==> src/rtl/seq_divider_pkg.sv <==
// Shared types and constants for the sequential restoring divider.
package seq_divider_pkg;

    localparam int unsigned DEF_WIDTH = 16;

    // Iteration counter width able to hold 0..w.
    function automatic int unsigned cnt_width(input int unsigned w);
        return $clog2(w + 1);
    endfunction

    localparam int unsigned CNT_W = cnt_width(DEF_WIDTH);

    typedef enum logic [1:0] {
        S_IDLE = 2'd0,
        S_CALC = 2'd1,
        S_FIX  = 2'd2,
        S_DONE = 2'd3
    } state_e;

endpackage

==> src/rtl/seq_divider_div_step.sv <==
// One restoring-division iteration: shift in a dividend bit, subtract the divisor if it fits.
module div_step #(
    parameter int unsigned WIDTH = 16
) (
    input  logic [WIDTH:0]   p_i,
    input  logic             bit_i,
    input  logic [WIDTH-1:0] d_i,
    output logic [WIDTH:0]   p_o,
    output logic             q_o
);

    logic [WIDTH+1:0] shifted;
    logic [WIDTH+1:0] d_ext;

    assign shifted = {p_i, bit_i};
    assign d_ext   = {2'b00, d_i};
    assign q_o     = (shifted >= d_ext);
    // Partial remainder stays below the divisor, so the top bit always truncates to zero.
    assign p_o     = q_o ? (WIDTH+1)'(shifted - d_ext) : (WIDTH+1)'(shifted);

endmodule

==> src/rtl/seq_divider.sv <==
// Sequential restoring divider, one quotient bit per clock, valid/ready on both sides.
// Define SEQ_DIVIDER_SIGNED_EN for two's-complement operands (adds a sign-fix state).
module seq_divider
    import seq_divider_pkg::*;
#(
    parameter int unsigned WIDTH = DEF_WIDTH
) (
    input  logic                 clk,
    input  logic                 rst,
    input  logic                 in_valid,
    output logic                 in_ready,
    input  logic [2*WIDTH-1:0]   dividend,
    input  logic [WIDTH-1:0]     divisor,
    output logic                 out_valid,
    input  logic                 out_ready,
    output logic [WIDTH-1:0]     quotient,
    output logic [WIDTH-1:0]     remainder,
    output logic                 ovf,
    output logic                 div_zero
);

    localparam int unsigned      CW       = cnt_width(WIDTH);
    localparam logic [CW-1:0]    LAST     = CW'(WIDTH - 1);
    localparam logic [WIDTH-1:0] ALL_ONES = '1;

    state_e           state_q;
    logic [CW-1:0]    cnt_q;
    logic [WIDTH:0]   p_q;
    logic [WIDTH-1:0] lo_q;
    logic [WIDTH-1:0] d_q;
    logic             in_ready_q;
    logic             out_valid_q;
    logic [WIDTH-1:0] quot_q;
    logic [WIDTH-1:0] rem_q;
    logic             ovf_q;
    logic             dz_q;

`ifdef SEQ_DIVIDER_SIGNED_EN
    localparam logic [WIDTH-1:0] MIN_MAG = {1'b1, {(WIDTH-1){1'b0}}};
    logic             neg_q_q;
    logic             neg_r_q;
    logic [WIDTH-1:0] raw_lo_q;
`endif

    logic [2*WIDTH-1:0] n_mag;
    logic [WIDTH-1:0]   d_mag;
    logic               early_ovf;
    logic [WIDTH:0]     p_d;
    logic               q_bit;

    // Operand magnitudes fed to the unsigned core.
    always_comb begin
        n_mag = dividend;
        d_mag = divisor;
`ifdef SEQ_DIVIDER_SIGNED_EN
        if (dividend[2*WIDTH-1]) n_mag = -dividend;
        if (divisor[WIDTH-1])    d_mag = -divisor;
`endif
    end

    assign early_ovf = (n_mag[2*WIDTH-1:WIDTH] >= d_mag);

    // lo_q shifts dividend bits out the top while quotient bits fill the bottom.
    div_step #(.WIDTH(WIDTH)) u_step (
        .p_i   (p_q),
        .bit_i (lo_q[WIDTH-1]),
        .d_i   (d_q),
        .p_o   (p_d),
        .q_o   (q_bit)
    );

    always_ff @(posedge clk) begin
        if (rst) begin
            state_q     <= S_IDLE;
            cnt_q       <= '0;
            p_q         <= '0;
            lo_q        <= '0;
            d_q         <= '0;
            in_ready_q  <= 1'b1;
            out_valid_q <= 1'b0;
            quot_q      <= '0;
            rem_q       <= '0;
            ovf_q       <= 1'b0;
            dz_q        <= 1'b0;
`ifdef SEQ_DIVIDER_SIGNED_EN
            neg_q_q     <= 1'b0;
            neg_r_q     <= 1'b0;
            raw_lo_q    <= '0;
`endif
        end else begin
            case (state_q)
                S_IDLE: begin
                    if (in_valid) begin
                        in_ready_q <= 1'b0;
                        if (divisor == '0) begin
                            dz_q        <= 1'b1;
                            ovf_q       <= 1'b0;
                            quot_q      <= ALL_ONES;
                            rem_q       <= dividend[WIDTH-1:0];
                            out_valid_q <= 1'b1;
                            state_q     <= S_DONE;
                        end else if (early_ovf) begin
                            dz_q        <= 1'b0;
                            ovf_q       <= 1'b1;
                            quot_q      <= ALL_ONES;
                            rem_q       <= dividend[WIDTH-1:0];
                            out_valid_q <= 1'b1;
                            state_q     <= S_DONE;
                        end else begin
                            p_q     <= {1'b0, n_mag[2*WIDTH-1:WIDTH]};
                            lo_q    <= n_mag[WIDTH-1:0];
                            d_q     <= d_mag;
                            cnt_q   <= '0;
                            state_q <= S_CALC;
                        end
`ifdef SEQ_DIVIDER_SIGNED_EN
                        neg_q_q  <= dividend[2*WIDTH-1] ^ divisor[WIDTH-1];
                        neg_r_q  <= dividend[2*WIDTH-1];
                        raw_lo_q <= dividend[WIDTH-1:0];
`endif
                    end
                end

                S_CALC: begin
                    p_q   <= p_d;
                    lo_q  <= {lo_q[WIDTH-2:0], q_bit};
                    cnt_q <= cnt_q + CW'(1);
                    if (cnt_q == LAST) begin
`ifdef SEQ_DIVIDER_SIGNED_EN
                        state_q     <= S_FIX;
`else
                        quot_q      <= {lo_q[WIDTH-2:0], q_bit};
                        rem_q       <= WIDTH'(p_d);
                        ovf_q       <= 1'b0;
                        dz_q        <= 1'b0;
                        out_valid_q <= 1'b1;
                        state_q     <= S_DONE;
`endif
                    end
                end

`ifdef SEQ_DIVIDER_SIGNED_EN
                // Apply signs; a negative quotient may reach -2^(W-1), a positive one may not.
                S_FIX: begin
                    dz_q        <= 1'b0;
                    out_valid_q <= 1'b1;
                    state_q     <= S_DONE;
                    if (neg_q_q ? (lo_q > MIN_MAG) : lo_q[WIDTH-1]) begin
                        ovf_q  <= 1'b1;
                        quot_q <= ALL_ONES;
                        rem_q  <= raw_lo_q;
                    end else begin
                        ovf_q  <= 1'b0;
                        quot_q <= neg_q_q ? -lo_q : lo_q;
                        rem_q  <= neg_r_q ? -WIDTH'(p_q) : WIDTH'(p_q);
                    end
                end
`endif

                S_DONE: begin
                    if (out_ready) begin
                        out_valid_q <= 1'b0;
                        in_ready_q  <= 1'b1;
                        state_q     <= S_IDLE;
                    end
                end

                default: begin
                    out_valid_q <= 1'b0;
                    in_ready_q  <= 1'b1;
                    state_q     <= S_IDLE;
                end
            endcase
        end
    end

    assign in_ready  = in_ready_q;
    assign out_valid = out_valid_q;
    assign quotient  = quot_q;
    assign remainder = rem_q;
    assign ovf       = ovf_q;
    assign div_zero  = dz_q;

endmodule

==> config.mk <==
export PLATFORM = ihp-sg13g2
export DESIGN_NAME = seq_divider
export DESIGN_NICKNAME = d
export VERILOG_FILES = /design/src/rtl/seq_divider_pkg.sv /design/src/rtl/seq_divider_div_step.sv /design/src/rtl/seq_divider.sv
export SDC_FILE = /design/constraint.sdc
export NUM_CORES = 1
export LEC_CHECK = 0
export BUFFER_PORTS_ARGS = -buffer_cell sg13g2_buf_1
export CORE_ASPECT_RATIO = 0.9
export CORE_MARGIN = 20
export CORE_UTILIZATION = 45
export CTS_BUF_LIST = sg13g2_buf_16
export DETAILED_ROUTE_END_ITERATION = 12
export GPL_TIMING_DRIVEN = 0
export HOLD_SLACK_MARGIN = 0.05
export PLACE_DENSITY_LB_ADDON = 0.08
export SLEW_MARGIN = 25
export SYNTH_ARGS = -nofsm -noshare
export SYNTH_HDL_FRONTEND = slang
export SYNTH_SLANG_ARGS = --single-unit
==> constraint.sdc <==
create_clock -name clk -period 2.2 [get_ports clk]
set_clock_uncertainty 0.1 [all_clocks]
set_input_delay 0.33 -clock clk [delete_from_list [all_inputs] [get_ports clk]]
set_output_delay 0.33 -clock clk [all_outputs]
set_load 0.02 [all_outputs]
==> impl_metrics.csv, run 1 <==
group,metric,value,unit
floorplanning,rows,37,
pwr,total_power,5.340,mW
floorplanning,taps,0,
drt,viasPerCell,5.956,
pwr,pwr-share-clk,31.2,%
drt,ant_nets,0,
drt,drt_iter0_markers,277,
finish,syn2layout_area_growth,23.67,%
pwr,combPwrFrac,21.2,%
global_route,grt_pass1_vias,6056,
synthesis,syn_area,10590,um^2
global_route,grt_first_pass_wirelength,41.53,mm
critical_path,worstSetupPathType,"reg -> reg",
timing,hold_violations,0,
global_route,metal2_usage,22.59,%
timing,relSlewSlack,83.67,%
critical_path,path_max_fanout,4,
timing,fin_ws,0.1027,ns
drt,drt-metal2-wl,13.07,mm
timing,finalCritPeriodShare,95.33,%
critical_path,slowest_delay,0.23,ns
critical_path,path_buf_inv,0,
timing,min_period,2.097,ns
synthesis,ys_top_cells_by_area,"dfrbpq_1 (43%), o21ai_1 (7.1%), mux2_1 (5.7%)",
floorplanning,initial_core_util,46.97,%
synthesis,ys_ff_latch,92,
critical_path,path_delay_family,"compound AO/OA/AOI/OAI gates",
clock_tree,cts_made_buffers,17,
run_status,status,"complete, but fails checks",
drt,routed_wl,27.42,mm
clock_tree,cts-root-buf,"buf_16",
floorplanning,io_pins,88,
global_route,grtUsageTotal,9.898,%
pwr,intPower,4.067,mW
floorplanning,coreArea,22560,um^2
pwr,swShare,23.84,%
floorplanning,die_w,201.7,um
global_route,grt_max_degree,17,
floorplanning,die_area,37430,um^2
place,io_buffers,86,
critical_path,crit_slowest_cell,"o21ai_1",
drt,wl_per_cell,28.51,um
job,cap_violations,0,
timing,slew_violations,0,
drt,route.metal4.wl,747,um
synthesis,syn_avg_cell_area,14.71,um^2
synthesis,synthTopCellsByCount,"dfrbpq_1 (92), o21ai_1 (83), nor2_1 (63)",
critical_path,crit_chain,"nor2b_2 -> a221oi_1 -> o21ai_1 -> a21o_1 -> a221oi_1 -> or4_1 -> a221oi_1 -> and3_1 -> o21ai_1 -> a221oi_1",
critical_path,cp_common_cell,"a221oi_1",
critical_path,critPathCaptureType,"flip-flop",
global_route,use_metal4,0.04838,%
floorplanning,die_h,185.6,um
synthesis,syn_inst,720,
clock_tree,path_clk_slew,0.03,ns
finish,final_nets,1012,
global_route,antenna_found_initial,0,
drt,vias,5730,
synthesis,synth_most_common_cell,"dfrbpq_1",
pwr,powerDensity,407.6,nW/um^2
pwr,p_switching,1.273,mW
critical_path,arrival,2.08,ns
min_path,hp-class,"reg -> reg",
synthesis,seq_area_frac_synth,42.54,%
finish,antenna_cells,0,
drt,drc,0,
place,dpl.hpwl,22.65,mm
clock_tree,clockBufferDepth,2,
synthesis,synthFlopType,"dfrbpq_1",
critical_path,cp-start-kind,"flip-flop",
finish,nFillCells,1340,
timing,setup_viol,0,
pwr,seqPwrFrac,47.7,%
critical_path,required,2.18,ns
drt,drtPass1Iterations,4,
pwr,ir_drop,6.392,mV
global_route,busiest_layer,"Metal2",
synthesis,yosys.area.top_type,"dfrbpq_1",
finish,drive_gt1_share,5.094,%
global_route,grt_overflow,0,
pwr,p_leak,639.3,nW
drt,metal3_length,13.59,mm
timing,fmax,476.8,MHz
place,gp_congestion,0.5341,
clock_tree,cts.sink_count,92,
global_route,use_metal3,17.53,%
synthesis,yosys.area.top_type_share,42.54,%
synthesis,synth_cell_types,34,
clock_tree,clock_latency,0.22,ns
clock_tree,cts_tree,"built",
run_status,violations,"fanout limit",
synthesis,yosysWarnings,1,
timing,drv_fanout,1,
place,place_ws,-0.4521,ns
clock_tree,cts_max_level,4,
timing,worst_slew_pin_slew,0.4095,ns
==> state kept, by name, summed over array words and instances (netlist names) <==
| name | count |
|---|---|
| state_q | 2 |
| lo_q | 16 |
| cnt_q | 5 |
| ovf | 1 |
| remainder | 16 |
| in_ready | 1 |
| d_q | 16 |
| p_q | 17 |
| out_valid | 1 |
| div_zero | 1 |
| quotient | 16 |
==> final timing paths <==
path / from / end / slack (ns) / cells past startpoint
min: quotient[9] / quotient[9] / 0.18 / 2
min reg2reg: quotient[9] / quotient[9] / 0.18 / 2
max: d_q[0] / remainder[12] / 0.10 / 10
max reg2reg: d_q[0] / remainder[12] / 0.10 / 10
==> kinds of logic (layout without fill, tap and decap cells) <==
family	after synthesis	count (layout)	share of synthesized area, %
other cells	1	92	0.06851
simple gates	302	302	25.31
buf+inv	87	238	5.737
xor+xnor	24	24	3.288
mux	34	34	5.840
compound gates	180	180	17.21
flops	92	92	42.54
==> final cells by class <==
cell class / instances / area, um^2 / share of cell area, %
plain buffers: 48 / 397.4 / 3.033
clock buffers: 17 / 771.1 / 5.886
clock inverters: 4 / 21.77 / 0.1662
inverters: 38 / 206.8 / 1.579
multi-input cells: 540 / 5525 / 42.17
flip-flops and latches: 92 / 4509 / 34.41
tie cells: 92 / 667.7 / 5.096
repair buffers: 131 / 1003 / 7.658
==> worst reg2reg max path, stage delays in order (launching register included) <==
cell	delay (ns)
dfrbpq_1	0.21
nor2b_2	0.15
a221oi_1	0.13
o21ai_1	0.23
a21o_1	0.20
a221oi_1	0.11
or4_1	0.23
a221oi_1	0.18
and3_1	0.17
o21ai_1	0.09
a221oi_1	0.16
==> power groups by stage <==
stage	Clock, mW	Combinational, mW	Sequential [mW]
after floorplan	0	0.757	2.56
after global placement	0	1.03	2.56
after detailed placement	0	1.08	2.56
after CTS	1.68	1.09	2.54
after global routing	1.75	1.24	2.56
final	1.66	1.13	2.55
==> cell usage in the layout (no fill, tap or decap), types with 2 or more instances in the layout <==
master	n
nand3b_1	5
xor2_1	4
and4_1	2
xnor2_1	20
nor3_2	2
or4_1	3
nand2_1	29
buf_4	7
tiehi	92
a221oi_1	23
nand4_1	9
buf_2	10
buf_16	17
nand3_1	30
mux2_1	33
inv_1	42
nor4_2	2
nor3_1	21
dfrbpq_1	91
o21ai_1	83
buf_1	160
nand2b_1	37
nor2b_1	44
and2_1	22
nor2_1	62
or2_1	15
and3_1	5
nor4_1	5
or3_1	3
a21oi_1	52
nor2b_2	2
buf_8	2
a22oi_1	6
nand2_2	2
a21o_1	15
==> stage by stage <==
step	instance area [um^2]	TNS, ns	cells	util [%]	hold slack [ns]
floorplan	11250	0	811	-	0.1823
global placement	11880	-2.293	897	52.66	0.1747
detailed placement	12170	-13.60	937	53.95	0.1768
CTS	12990	0	959	57.59	0.1849
global route	13100	-0.02397	962	58.08	0.2051
finish	13100	0	962	58.08	0.1820
==> layer usage <==
| layer | vias up | part of all wire [%] |
|---|---|---|
| Metal5 | - | 0.062 |
| Metal4 | 3 | 2.7 |
| Metal3 | 125 | 50 |
| Metal2 | 2648 | 48 |
| Metal1 | 2954 | - |
==> timing repair <==
item                                    4_1_cts  5_1_grt
setup buffers                                 1        4
pin swaps                                     2        8
hold buffers                                  0        0
endpoints found under the hold margin         0        0
resized for setup                             6       20
endpoints found under the setup margin       24       54
Note: power is estimated with default switching activity, not from simulation.
==> run 2: changes to the inputs <==
--- a/config.mk
+++ b/config.mk
@@ -5,6 +5,7 @@
 export SDC_FILE = /design/constraint.sdc
 export NUM_CORES = 1
 export LEC_CHECK = 0
+export ABC_AREA = 1
 export BUFFER_PORTS_ARGS = -buffer_cell sg13g2_buf_1
 export CORE_ASPECT_RATIO = 0.9
 export CORE_MARGIN = 20
==> run 2 against run 1 <==
- the run ends with fanout limit, setup timing unresolved
- routed wire length is 11% lower
- utilization rose by 3.9 points
- area after synthesis down 11%
- count of clock-buffer cells in the layout unchanged
- design area is 4.7% lower
- first-iteration DRC count rose by 18%
- via count fell by 8.2%
- fmax shrank 6.0%
- sequential power is 12% higher
- flip-flop and latch count is the same
- setup slack worse by 0.13 ns
==> impl_metrics.csv, run 2 <==
group,metric,value,unit
place,postPlaceCellArea,10930,um^2
timing,hold_violations,0,
pwr,p_leak,553.0,nW
synthesis,synth_most_common_cell,"a21oi_1",
clock_tree,clockBufferDepth,2,
place,dpl.hpwl,19.63,mm
global_route,antenna_found_initial,0,
drt,route.metal4.wl,848,um
finish,final_nets,982,
run_status,violations,"fanout limit, setup timing",
drt,drt-metal2-wl,12.22,mm
synthesis,syn_avg_cell_area,14.13,um^2
place,place_ws,-0.6271,ns
finish,multiInputGateArea,4206,um^2
synthesis,yosys.area.top_type_share,47.91,%
clock_tree,cts_max_level,4,
finish,largest-register,"p_q",
global_route,grt_max_degree,17,
drt,wl_per_cell,26.12,um
finish,antenna_cells,0,
timing,relSlewSlack,85.89,%
synthesis,synthTopCellsByCount,"a21oi_1 (116), o21ai_1 (107), dfrbpq_1 (92)",
pwr,combPwrFrac,29.6,%
synthesis,seq_area_frac_synth,47.91,%
clock_tree,cts-root-buf,"buf_16",
timing,fmax,448.3,MHz
timing,min_period,2.231,ns
clock_tree,cts.sink_count,92,
finish,seq_area,4512,um^2
finish,final_cell_area,12480,um^2
floorplanning,die_area,34090,um^2
critical_path,required,2.19,ns
synthesis,ys_top_cells_by_area,"dfrbpq_1 (48%), a21oi_1 (11%), o21ai_1 (10%)",
floorplanning,rows,35,
floorplanning,die_h,177.2,um
critical_path,cp-start-kind,"flip-flop",
finish,final_cell_mix,"buf_1 (148), a21oi_1 (111), o21ai_1 (107), tiehi (92), dfrbpq_1 (89)",
pwr,p_switching,1.772,mW
job,cap_violations,0,
drt,drc,0,
pwr,total_power,6.387,mW
pwr,intPower,4.614,mW
finish,final_common_cell,"buf_1",
drt,drt_iter0_markers,327,
drt,ant_nets,0,
timing,setup_viol,13,
floorplanning,coreArea,20130,um^2
min_path,hp-class,"reg -> reg",
synthesis,synthFlopType,"dfrbpq_1",
global_route,grt_overflow,0,
pwr,powerDensity,511.6,nW/um^2
timing,fin_ws,-0.03081,ns
drt,vias,5258,
drt,drtPass1Iterations,4,
run_status,status,"complete, but fails checks",
clock_tree,cts_made_buffers,17,
pwr,pwr-share-clk,25.8,%
drt,routed_wl,24.34,mm
synthesis,ys_ff_latch,92,
drt,viasPerCell,5.642,
pwr,swShare,27.74,%
finish,syn2layout_area_growth,32.71,%
timing,grt_setup_unrepaired,"true",
place,io_buffers,87,
synthesis,yosysWarnings,1,
critical_path,arrival,2.23,ns
clock_tree,cts_tree,"built",
timing,slew_violations,0,
timing,fin_setup_tns,-0.1668,ns
global_route,grt_first_pass_wirelength,36.69,mm
timing,drv_fanout,1,
finish,fin_util,62.02,%
finish,largest_reg_flops,17,
critical_path,worstSetupPathType,"reg -> reg",
floorplanning,io_pins,88,
floorplanning,taps,0,
clock_tree,clock_latency,0.21,ns
synthesis,syn_area,9408,um^2
clock_tree,cts_hold_buf,0,
place,gp_congestion,0.4908,
pwr,seqPwrFrac,44.6,%
synthesis,synth_cell_types,26,
global_route,grt_pass1_vias,5327,
timing,worst_slew_pin_slew,0.3537,ns
synthesis,syn_inst,666,
drt,metal3_length,11.22,mm
finish,drive_gt1_share,12.12,%
pwr,ir_drop,24.13,mV
critical_path,critPathCaptureType,"flip-flop",
timing,finalCritPeriodShare,101.4,%
floorplanning,initial_core_util,46.73,%
critical_path,path_max_fanout,8,
global_route,grtUsageTotal,9.646,%
floorplanning,die_w,192.4,um
clock_tree,path_clk_slew,0.02,ns
synthesis,yosys.area.top_type,"dfrbpq_1",
finish,nFillCells,1097,
-- run 2: layer usage --
layer | vias up | global-route usage (%) | share of wire [%]
Metal2 | 2355 | 22.95 | 50
Metal4 | 4 | 0 | 3.5
Metal1 | 2742 | - | -
Metal3 | 157 | 16.33 | 46
Metal5 | - | 0 | 0.21
-- run 2: worst max-delay path: stages (launching register included) --
cell      delay, ns
dfrbpq_2       0.20
inv_4          0.03
nor2_2         0.03
o21ai_1        0.17
nand2_2        0.08
nand2_2        0.05
nand2_2        0.05
nand2_2        0.05
nand2_2        0.07
nand2_2        0.04
nand3_1        0.12
nand2_2        0.06
nand3_1        0.10
nand2_2        0.07
nand2_2        0.06
nand2_2        0.04
nand3_1        0.09
nand2_2        0.06
nand2_2        0.06
nand3_1        0.09
nor2_2         0.08
buf_8          0.10
buf_16         0.08
a22oi_1        0.09
buf_2          0.12
a21oi_2        0.05
-- run 2: area by class of cell --
cell class | instances | share of cell area (%)
sequential | 92 | 36.14
multi-input combinational | 449 | 33.69
timing repair buffer | 155 | 11.67
clock buffer | 17 | 6.176
tie | 92 | 5.348
inverter | 88 | 4.026
buffer | 35 | 2.776
clock inverter | 4 | 0.1744
-- run 2: worst paths after layout --
| kind | slack [ns] | from | cells past startpoint | end |
|---|---|---|---|---|
| setup / recovery | -0.03 | d_q[0] | 25 | remainder[8] |
| hold / removal | 0.19 | quotient[8] | 2 | quotient[8] |
| setup reg to reg | -0.03 | d_q[0] | 25 | remainder[8] |
| hold reg to reg | 0.19 | quotient[8] | 2 | quotient[8] |
-- run 2: power by group through the flow --
stage | Sequential (mW) | Combinational, mW | Clock [mW]
floorplan | 2.92 | 0.968 | 0
global placement | 2.86 | 1.44 | 0
detailed placement | 2.86 | 1.54 | 0
CTS | 2.85 | 1.65 | 1.66
global route | 2.88 | 2.07 | 1.72
finish | 2.85 | 1.89 | 1.65
-- run 2: logic make-up after synthesis --
kind of cell           after synthesis  synth area share, %
AND/OR/NAND/NOR                    184                16.45
buffers and inverters              124                8.525
AO/OA/AOI/OAI                      248                24.41
XOR/XNOR                            17                2.623
flip-flops                          92                47.91
other                                1              0.07715
-- run 2: stage by stage --
| step | cells | hold WS [ns] |
|---|---|---|
| 2_1_floorplan | 757 | 0.1642 |
| 3_3_place_gp | 844 | 0.1783 |
| 3_5_place_dp | 876 | 0.1827 |
| 4_1_cts | 914 | 0.1905 |
| 5_1_grt | 932 | 0.1957 |
| 6_report | 932 | 0.1860 |
-- run 2: timing repair --
item / CTS / global route
setup endpoints to repair: 64 / 80
endpoints found under the hold margin: 0 / 0
pin swaps: 7 / 24
resized for setup: 34 / 62
setup buffers: 17 / 21
==> run 3: changes to the inputs <==
--- a/config.mk
+++ b/config.mk
@@ -14,7 +14,7 @@
 export DETAILED_ROUTE_END_ITERATION = 12
 export GPL_TIMING_DRIVEN = 0
 export HOLD_SLACK_MARGIN = 0.05
-export PLACE_DENSITY_LB_ADDON = 0.08
+export PLACE_DENSITY = 0.66
 export SLEW_MARGIN = 25
 export SYNTH_ARGS = -nofsm -noshare
 export SYNTH_HDL_FRONTEND = slang
==> run 3 against run 2 <==
- the flow finishes with violations (fanout limit)
- design area about the same
- count of clock-buffer cells in the layout unchanged
- critical endpoint is now p_q[6]
- global-route usage about the same
- critical path depth down 1
- die area unchanged
- via count up 2.4%
- largest cell class unchanged
- non-clock buffer count up 7
- register-to-register slack better by 0.04 ns
- largest power group unchanged
- clock power about the same
- sequential share of layout area about the same
- critical path type unchanged
==> impl_metrics.csv, run 3 (synthesis gave the netlist of run 2 again) <==
group,metric,value,unit
pwr,p_switching,1.790,mW
timing,setup_viol,0,
pwr,intPower,4.644,mW
drt,drt_iter0_markers,271,
critical_path,cp-start-kind,"flip-flop",
critical_path,worstSetupPathType,"reg -> reg",
clock_tree,clockBufferDepth,2,
pwr,powerDensity,515.5,nW/um^2
global_route,grt_max_degree,17,
timing,worst_slew_pin_slew,0.3589,ns
finish,antenna_cells,0,
run_status,violations,"fanout limit",
place,dpl.hpwl,19.36,mm
timing,slew_violations,0,
drt,ant_nets,0,
clock_tree,cts_made_buffers,17,
timing,hold_violations,0,
drt,routed_wl,24.72,mm
finish,final_cell_mix,"buf_1 (153), a21oi_1 (111), o21ai_1 (107), tiehi (92), dfrbpq_1 (89)",
finish,drive_gt1_share,11.71,%
place,gp_congestion,0.4929,
timing,grt_setup_unrepaired,"true",
global_route,metal2_usage,23.01,%
critical_path,arrival,2.18,ns
global_route,grt_pass1_vias,5380,
timing,min_period,2.188,ns
clock_tree,cts-root-buf,"buf_16",
pwr,pwr-share-clk,25.5,%
clock_tree,cts_max_level,4,
finish,final_common_cell,"buf_1",
global_route,use_metal3,15.95,%
global_route,grtUsageTotal,9.644,%
global_route,busiest_layer,"Metal2",
drt,drc,0,
job,cap_violations,0,
drt,drtPass1Iterations,4,
floorplanning,die_w,192.4,um
finish,largest_reg_flops,17,
floorplanning,taps,0,
global_route,grt_overflow,0,
floorplanning,io_pins,88,
clock_tree,cts_tree,"built",
finish,syn2layout_area_growth,32.67,%
run_status,status,"complete, but fails checks",
global_route,grt_first_pass_wirelength,36.74,mm
timing,drv_fanout,1,
timing,relSlewSlack,85.69,%
pwr,ir_drop,7.649,mV
drt,wl_per_cell,26.32,um
global_route,use_metal4,0.4217,%
pwr,combPwrFrac,30.2,%
pwr,total_power,6.435,mW
pwr,seqPwrFrac,44.3,%
clock_tree,clock_latency,0.21,ns
place,io_buffers,87,
pwr,p_leak,549.7,nW
finish,fin_util,62.00,%
timing,holdWs,0.1864,ns
floorplanning,die_h,177.2,um
finish,largest-register,"p_q",
finish,final_nets,989,
floorplanning,die_area,34090,um^2
finish,nFillCells,1093,
timing,finalCritPeriodShare,99.45,%
critical_path,critPathCaptureType,"flip-flop",
pwr,swShare,27.82,%
min_path,hp-class,"reg -> reg",
drt,viasPerCell,5.732,
floorplanning,coreArea,20130,um^2
clock_tree,cts_hold_buf,0,
floorplanning,rows,35,
global_route,antenna_found_initial,0,
drt,vias,5382,
critical_path,required,2.19,ns
floorplanning,initial_core_util,46.73,%
clock_tree,path_clk_slew,0.03,ns
timing,fmax,457.1,MHz
timing,fin_setup_tns,0,ns
clock_tree,cts.sink_count,92,
critical_path,path_max_fanout,2,
run 3: cell count changes in the layout (fill, tap and decap cells not counted), sizes merged:
cell / delta
buf: +7
run 3: worst paths after layout:
path                                     end  slack (ns)          from  depth (start not counted)
worst max-delay path                  p_q[6]        0.01        d_q[0]                         24
worst min-delay path            quotient[10]        0.19  quotient[10]                          2
worst max register to register        p_q[6]        0.01        d_q[0]                         24
worst min register to register  quotient[10]        0.19  quotient[10]                          2
run 3: what timing repair did:
| item | 4_1_cts | 5_1_grt |
|---|---|---|
| setup endpoints to repair | 85 | 76 |
| resized for setup | 39 | 59 |
| setup buffers | 32 | 19 |
| pin swaps | 8 | 18 |
run 3: power by group through the flow:
| stage | registers (mW) | logic (mW) | clock network (mW) |
|---|---|---|---|
| detailed placement | 2.86 | 1.53 | 0 |
| finish | 2.85 | 1.94 | 1.64 |
| global placement | 2.85 | 1.44 | 0 |
| global route | 2.87 | 2.12 | 1.72 |
| floorplan | 2.92 | 0.968 | 0 |
| CTS | 2.85 | 1.70 | 1.66 |
run 3: critical path: stages, from the launching register on:
cell      delay (ns)
dfrbpq_2        0.20
inv_4           0.03
nor2_2          0.03
o21ai_1         0.16
nand2_2         0.08
nand2_2         0.05
nand2_2         0.05
nand2_2         0.04
nand2_2         0.08
nand2_2         0.06
nand3_1         0.11
buf_1           0.10
buf_1           0.06
buf_1           0.06
buf_1           0.07
buf_1           0.06
buf_1           0.07
buf_1           0.07
buf_1           0.07
buf_1           0.06
buf_1           0.06
buf_1           0.06
nor2b_1         0.08
a22oi_1         0.16
a21oi_1         0.10
run 3: layer usage:
layer	wire [um]	vias to the layer above
Metal2	11970	2378
Metal4	1611	0
Metal1	-	2754
Metal5	0	-
Metal3	11140	250
run 3: area by class of cell:
class                      instances  area [um^2]  share of cell area, %
buffer                            33        344.7                  2.762
clock buffer                      17        771.1                  6.178
clock inverter                     4        21.77                 0.1744
inverter                          88        502.6                  4.027
multi-input combinational        449         4184                  33.52
sequential                        92         4512                  36.15
tie                               92        667.7                  5.350
timing repair buffer             164         1477                  11.83
run 3: through the flow:
step           instance area [um^2]  setup WS, ns  std cells
5_1_grt                       12480       -0.1299        939
4_1_cts                       12080      0.002659        928
2_1_floorplan                 10070        0.3263        757
6_report                      12480       0.01210        939
3_3_place_gp                  10700       -0.4400        844
3_5_place_dp                  10930       -0.5829        876
